==> config.mk <==
export PLATFORM = asap7
export DESIGN_NAME = conv3x3_stream
export DESIGN_NICKNAME = d
export VERILOG_FILES = /design/src/rtl/conv3x3_stream.sv
export SDC_FILE = /design/constraint.sdc
export NUM_CORES = 2
export LEC_CHECK = 0
export ABC_AREA = 1
export BUFFER_PORTS_ARGS = -buffer_cell BUFx2_ASAP7_75t_R
export CAP_MARGIN = 5
export CORE_ASPECT_RATIO = 0.5
export CORE_MARGIN = 2
export CORE_UTILIZATION = 45
export CORNER = TC
export CTS_CLUSTER_SIZE = 28
export DETAILED_ROUTE_END_ITERATION = 8
export PLACE_DENSITY = 0.72
export SLEW_MARGIN = 15
export SYNTH_ARGS = -nofsm -noshare
export SYNTH_HDL_FRONTEND = slang
export SYNTH_SLANG_ARGS = --single-unit
==> constraint.sdc <==
# times in ps, capacitances in fF
create_clock -name clk -period 870 [get_ports clk]
set_clock_uncertainty 20 [all_clocks]
set_input_delay 130.5 -clock clk [delete_from_list [all_inputs] [get_ports clk]]
set_output_delay 130.5 -clock clk [all_outputs]
set_load 1 [all_outputs]
==> src/rtl/conv3x3_stream.sv <==
// conv3x3_stream: streaming 3x3 convolution over one raster-order 8-bit frame
// per start pulse. Emits valid-region (unpadded) pixels on an AXI-Stream.
// Pipeline: S1 window/line-buffer shift, S2 multiply-accumulate, S3 clamp.
// Optional build macro: CONV_ABS_EN -- take |sum| before the clamp
// (edge-magnitude mode); otherwise negative sums clamp to 0.

// One tap of the kernel: unsigned pixel times signed 3-bit weight.
module conv3x3_tap (
  input  logic [7:0]         pix_i,
  input  logic [2:0]         w_i,
  output logic signed [11:0] prod_o
);
  // Zero-extend pixel, sign-extend weight, both to the product width.
  assign prod_o = $signed({4'b0000, pix_i}) * $signed({{9{w_i[2]}}, w_i});
endmodule

module conv3x3_stream #(
  parameter int IMG_W = 64,
  parameter int IMG_H = 64
) (
  input  logic        clk,
  input  logic        rst_n,
  input  logic        start,
  input  logic        run,
  input  logic [26:0] filter_weights,
  input  logic [7:0]  s_axis_tdata,
  input  logic        s_axis_tvalid,
  output logic        s_axis_tready,
  input  logic        s_axis_tlast,
  output logic [7:0]  m_axis_tdata,
  output logic        m_axis_tvalid,
  input  logic        m_axis_tready,
  output logic        m_axis_tlast,
  output logic        frame_err
);

  localparam int STAGES = 2;
  localparam int TAPS   = 9;
  localparam int CW     = $clog2(IMG_W);
  localparam int RW     = $clog2(IMG_H);
  localparam logic [CW-1:0] COL_LAST = CW'(IMG_W - 1);
  localparam logic [RW-1:0] ROW_LAST = RW'(IMG_H - 1);

  typedef enum logic [1:0] {
    IDLE   = 2'd0,
    STREAM = 2'd1,
    FLUSH  = 2'd2
  } state_e;

  state_e state_q, state_d;

  // Captured kernel, w[k] with k = 3*row + col.
  logic [TAPS-1:0][2:0] wt_q;

  logic [CW-1:0] col_q, col_d;
  logic [RW-1:0] row_q, row_d;

  // lb0 holds the previous line, lb1 the line before it.
  logic [7:0] lb0_q [IMG_W];
  logic [7:0] lb1_q [IMG_W];

  // Window indexed [row][col]; row 0 oldest line, col 2 newest column.
  logic [2:0][2:0][7:0] win_q, win_d;

  // Stage valid / last flags: [0] window, [1] sum, [STAGES] output register.
  logic [STAGES:0] vld_pipe;
  logic [STAGES:0] last_pipe;

  logic [TAPS-1:0][11:0] prod;
  logic signed [15:0]    sum_q, sum_d;
  logic signed [15:0]    mag;
  logic [7:0]            out_q, out_d;
  logic                  err_q;

  logic en;
  logic load;
  logic accept;
  logic pix_last;
  logic win_ok;

  // Whole pipeline advances unless a beat is stuck at the output.
  assign en       = !vld_pipe[STAGES] || m_axis_tready;
  assign accept   = s_axis_tready && s_axis_tvalid;
  assign pix_last = (col_q == COL_LAST) && (row_q == ROW_LAST);
  assign win_ok   = (row_q >= RW'(2)) && (col_q >= CW'(2));

  // FSM state register.
  always_ff @(posedge clk or negedge rst_n) begin
    if (!rst_n) state_q <= IDLE;
    else        state_q <= state_d;
  end

  // FSM next state; start only matters in IDLE.
  always_comb begin
    state_d = state_q;
    case (state_q)
      IDLE:    if (start) state_d = STREAM;
      STREAM:  if (accept && pix_last) state_d = FLUSH;
      FLUSH:   if (m_axis_tvalid && m_axis_tready && m_axis_tlast) state_d = IDLE;
      default: state_d = IDLE;
    endcase
  end

  // FSM outputs: input ready gated by RUN and downstream space; weight load.
  always_comb begin
    s_axis_tready = 1'b0;
    load          = 1'b0;
    case (state_q)
      IDLE:    load = start;
      STREAM:  s_axis_tready = run && en;
      default: ;
    endcase
  end

  // Raster position of the next pixel to be accepted.
  always_comb begin
    col_d = col_q;
    row_d = row_q;
    if (load) begin
      col_d = '0;
      row_d = '0;
    end else if (accept) begin
      if (col_q == COL_LAST) begin
        col_d = '0;
        row_d = (row_q == ROW_LAST) ? '0 : row_q + RW'(1);
      end else begin
        col_d = col_q + CW'(1);
      end
    end
  end

  // Counters, weights and sticky framing error.
  always_ff @(posedge clk or negedge rst_n) begin
    if (!rst_n) begin
      col_q <= '0;
      row_q <= '0;
      wt_q  <= '0;
      err_q <= 1'b0;
    end else begin
      col_q <= col_d;
      row_q <= row_d;
      if (load) begin
        wt_q  <= filter_weights;
        err_q <= 1'b0;
      end else if (accept && (s_axis_tlast != pix_last)) begin
        err_q <= 1'b1;
      end
    end
  end

  // Line buffers shift one line down at the current column; no reset needed.
  always_ff @(posedge clk) begin
    if (accept) begin
      lb1_q[col_q] <= lb0_q[col_q];
      lb0_q[col_q] <= s_axis_tdata;
    end
  end

  // New window column is {two lines up, one line up, incoming pixel}.
  always_comb begin
    win_d = win_q;
    if (accept) begin
      for (int r = 0; r < 3; r++) begin
        win_d[r][0] = win_q[r][1];
        win_d[r][1] = win_q[r][2];
      end
      win_d[0][2] = lb1_q[col_q];
      win_d[1][2] = lb0_q[col_q];
      win_d[2][2] = s_axis_tdata;
    end
  end

  // S1 window register.
  always_ff @(posedge clk or negedge rst_n) begin
    if (!rst_n) win_q <= '0;
    else        win_q <= win_d;
  end

  for (genvar k = 0; k < TAPS; k++) begin : g_tap
    conv3x3_tap u_tap (
      .pix_i  (win_q[k/3][k%3]),
      .w_i    (wt_q[k]),
      .prod_o (prod[k])
    );
  end

  // Adder tree over the nine sign-extended products.
  always_comb begin
    sum_d = '0;
    for (int k = 0; k < TAPS; k++) begin
      sum_d = sum_d + $signed({{4{prod[k][11]}}, prod[k]});
    end
  end

  // Clamp to 0..255, optionally folding negatives to their magnitude first.
  always_comb begin
    mag = sum_q;
`ifdef CONV_ABS_EN
    if (sum_q < 16'sd0) mag = -sum_q;
`endif
    if (mag < 16'sd0)        out_d = 8'd0;
    else if (mag > 16'sd255) out_d = 8'd255;
    else                     out_d = mag[7:0];
  end

  // S2/S3 data registers and valid/last shift registers, held when en=0.
  always_ff @(posedge clk or negedge rst_n) begin
    if (!rst_n) begin
      vld_pipe  <= '0;
      last_pipe <= '0;
      sum_q     <= '0;
      out_q     <= '0;
    end else if (en) begin
      vld_pipe  <= {vld_pipe[STAGES-1:0],  accept && win_ok};
      last_pipe <= {last_pipe[STAGES-1:0], accept && pix_last};
      sum_q     <= sum_d;
      out_q     <= out_d;
    end
  end

  assign m_axis_tdata  = out_q;
  assign m_axis_tvalid = vld_pipe[STAGES];
  assign m_axis_tlast  = last_pipe[STAGES];
  assign frame_err     = err_q;

endmodule

==> results.toml <==
[placement]
port_buffers = 53
gp_congestion = 0.5898
place_area_sq_um = 902.5
hpwl_mm = 13.93

[sta]
final_hold_viol_count = 0
max_freq_ghz = 1.130
setup_viol = 10
period_share_pct = 101.7
rsz0062_at_grt = "true"
slew_viol_final = 0
final.setup.tns_ps = -63.71
tightest_slew_ps = 280.4
period_needed_ps = 885.2
slew-limit-headroom_pct = 12.38
fin_ws_ps = -15.19

[cells_and_area]
final_nets = 7296
final_area_sq_um = 937.5
antenna_cells = 0
layout-drive-gt1-share_pct = 17.22
syn_to_final_growth_pct = 2.560

[clocking]
htreeDepth = 2
path_clk_slew_ps = 18
clock_latency_ps = 104
cts_made_buffers = 57
clockRootBuffer = "BUFx16f"
cts_hold_buffers = 0
cts_buffer_depth = 3
cts_tree = "done"
cts.sinks = 1167

[floorplan]
ioPinCount = 54
rows = 117
dieArea_sq_um = 2430
die_w_microns = 67.74
initial_core_util_pct = 45.45
die_y_microns = 35.87
core_area_sq_um = 2011

[synthesis]
synthFlopType = "DFFHQNx1"
synth_top_area_cell = "DFFHQNx1"
yosysUniqueCellTypes = 43
synthTopCellsByArea = "DFFHQNx1 33%, AO21x1 10%, NOR2x1 9.8%"
async_flop_share_pct = 12.25
netlist.area_leader.share_pct = 32.67
avgSynthCellArea_sq_um = 0.1271
synth_area_sq_um = 914.0
ys_ff_latch = 1167
ys_seq_area_share_pct = 38.60
yosysWarnings = 1
syn_inst = 7189

[routing]
drt_iter0_markers = 1503
via_count = 60740
drt-m2-wl_mm = 7.918
m4WireLength_mm = 2.605
routed.top_layer = "M7"
drc = 0
drt_pass1_iterations = 4
route.final.wire_length_mm = 21.45
vias_per_cell = 8.161
ant_nets = 0
route.m3.wl_mm = 10.56
wl_per_cell_microns = 2.883

[critical_path]
path_class = "reg -> reg"
critPathCaptureType = "flip-flop"
worstPathArrival_ps = 941
critPathLaunchType = "flip-flop"
cp.required_ps = 926
critical_path.max_fanout = 4

[worst_hold_path]
min_path_type = "in -> async"

[run_status]
status = "complete, but fails checks"
violations = "negative setup slack"

[flow_run]
cap_violations = 0

[grt]
track_usage_pct = 10.39
grt_max_degree = 123
grt_pass1_wl_mm = 31.88
grt_pass1_vias = 53460
grt.overflow.total = 0
[path summary, 6_finish.rpt]
kind / slack [ps] / to / cells past startpoint / startpoint
max in group asynchronous: 648 / win_q[51] / 2 / rst_n
hold reg to reg: 37 / mag[2] / 1 / mag[2]
setup reg to reg: -15 / mag[11] / 23 / win_q[8]
setup / recovery: -15 / mag[11] / 23 / win_q[8]
min in group clk: 32 / wt_q[21] / 2 / filter_weights[21]
hold / removal: 28 / wt_q[11] / 1 / rst_n
[cells in the final DEF (no fill, tap or decap), types with 11 or more instances in the layout]
| master | instances |
|---|---|
| BUFx4f | 14 |
| OAI21x1 | 223 |
| OR3x1 | 17 |
| OA21x2 | 256 |
| AO221x1 | 17 |
| AND3x1 | 272 |
| OA211x2 | 11 |
| AND2x4 | 24 |
| AO21x1 | 1073 |
| TIEHIx1 | 143 |
| AOI221x1 | 26 |
| AND2x2 | 493 |
| DFFASRHQNx1 | 143 |
| BUFx10 | 15 |
| FAx1 | 213 |
| OAI22x1 | 17 |
| NOR2x1 | 1019 |
| XNOR2x2 | 21 |
| BUFx3 | 121 |
| BUFx24 | 57 |
| XOR2x2 | 64 |
| DFFHQNx1 | 1024 |
| BUFx2 | 65 |
| INVx2 | 12 |
| AOI21x1 | 722 |
| AO32x1 | 12 |
| BUFx6f | 30 |
| AOI211x1 | 17 |
| INVx1 | 797 |
| NAND2x1 | 116 |
[Yosys cell counts, drive strengths merged (2+ instances only)]
library cell     n
AO21          1073
DFFHQN        1024
NOR2          1019
INV            814
AOI21          722
BUF            560
AND2           517
AND3           275
OA21           256
OAI21          223
FA             213
DFFASRHQN      143
NAND2          118
XOR2            64
AOI221          26
XNOR2           21
AO221           17
AOI211          17
OAI22           17
OR3             17
AO32            12
OA211           11
OR2              9
NOR3             5
AO22             4
NAND3            3
AOI22            2
[area by class of cell]
type | instances | area [sq um]
Clock inverter | 10 | 1.866
Multi-Input combinational cell | 4647 | 479.1
Tie cell | 143 | 6.255
Inverter | 814 | 36.11
Timing Repair Buffer | 211 | 20.28
Fill cell | 9628 | 1074
Tap cell | 353 | 10.29
Clock buffer | 97 | 30.75
Sequential cell | 1167 | 352.8
[kinds of logic after synthesis]
family | synth area share (%)
xor gates and xnor gates | 1.491
DFF | 38.60
adders and majority gates | 4.771
other | 0.004785
AOI/OAI and AO/OA | 27.06
and+or+nand+nor | 19.09
buffers and inverters | 8.990
[what timing repair did]
action,CTS,global route
pin swaps,11,28
endpoints found under the hold margin,0,0
setup endpoints to repair,10,11
resized for setup,0,3
setup buffers,16,8
[registers in the layout (all words and copies together) (netlist names)]
name,count
lb1_q,512
col_q,6
lb0_q,512
win_q,72
row_q,6
state_q,2
mag,15
wt_q,27
last_pipe,3
vld_pipe,3
frame_err,1
m_axis_tdata,8
[metal layers]
metal  track usage, %  vias up
M1                  -    22230
M3              21.69     3804
M5              1.198       12
M2              25.16    34410
M6           0.002481        4
M4              2.255      270
M7            0.03444        -
[through the flow]
step	utilization, %	hold slack, ps	cells	worst slack, ps
3_5_place_dp	44.88	38.53	7311	-39.84
3_3_place_gp	44.88	38.21	7311	-27.85
5_1_grt	46.61	20.81	7442	-49.53
6_report	46.61	27.63	7442	-15.19
2_1_floorplan	-	35.00	7331	4.529
4_1_cts	46.57	15.75	7434	-15.47
[worst max-delay path, cell delays in order (launching register included)]
cell and delay [ps]:
DFFASRHQNx1 63, INVx1 21, NOR2x1 19, FAx1 43, INVx1 21, FAx1 52, INVx1 23, FAx1 60
INVx1 24, FAx1 46, INVx1 20, FAx1 44, INVx1 22, FAx1 40, INVx1 21, FAx1 73
FAx1 60, BUFx3 28, FAx1 31, NOR3x1 29, OAI21x1 29, OAI21x1 22, XNOR2x2 33, AO21x1 18
Power is left out: the tool's default activity adds up to more than one toggle a clock period on the data nets, which glitch-free logic cannot reach.
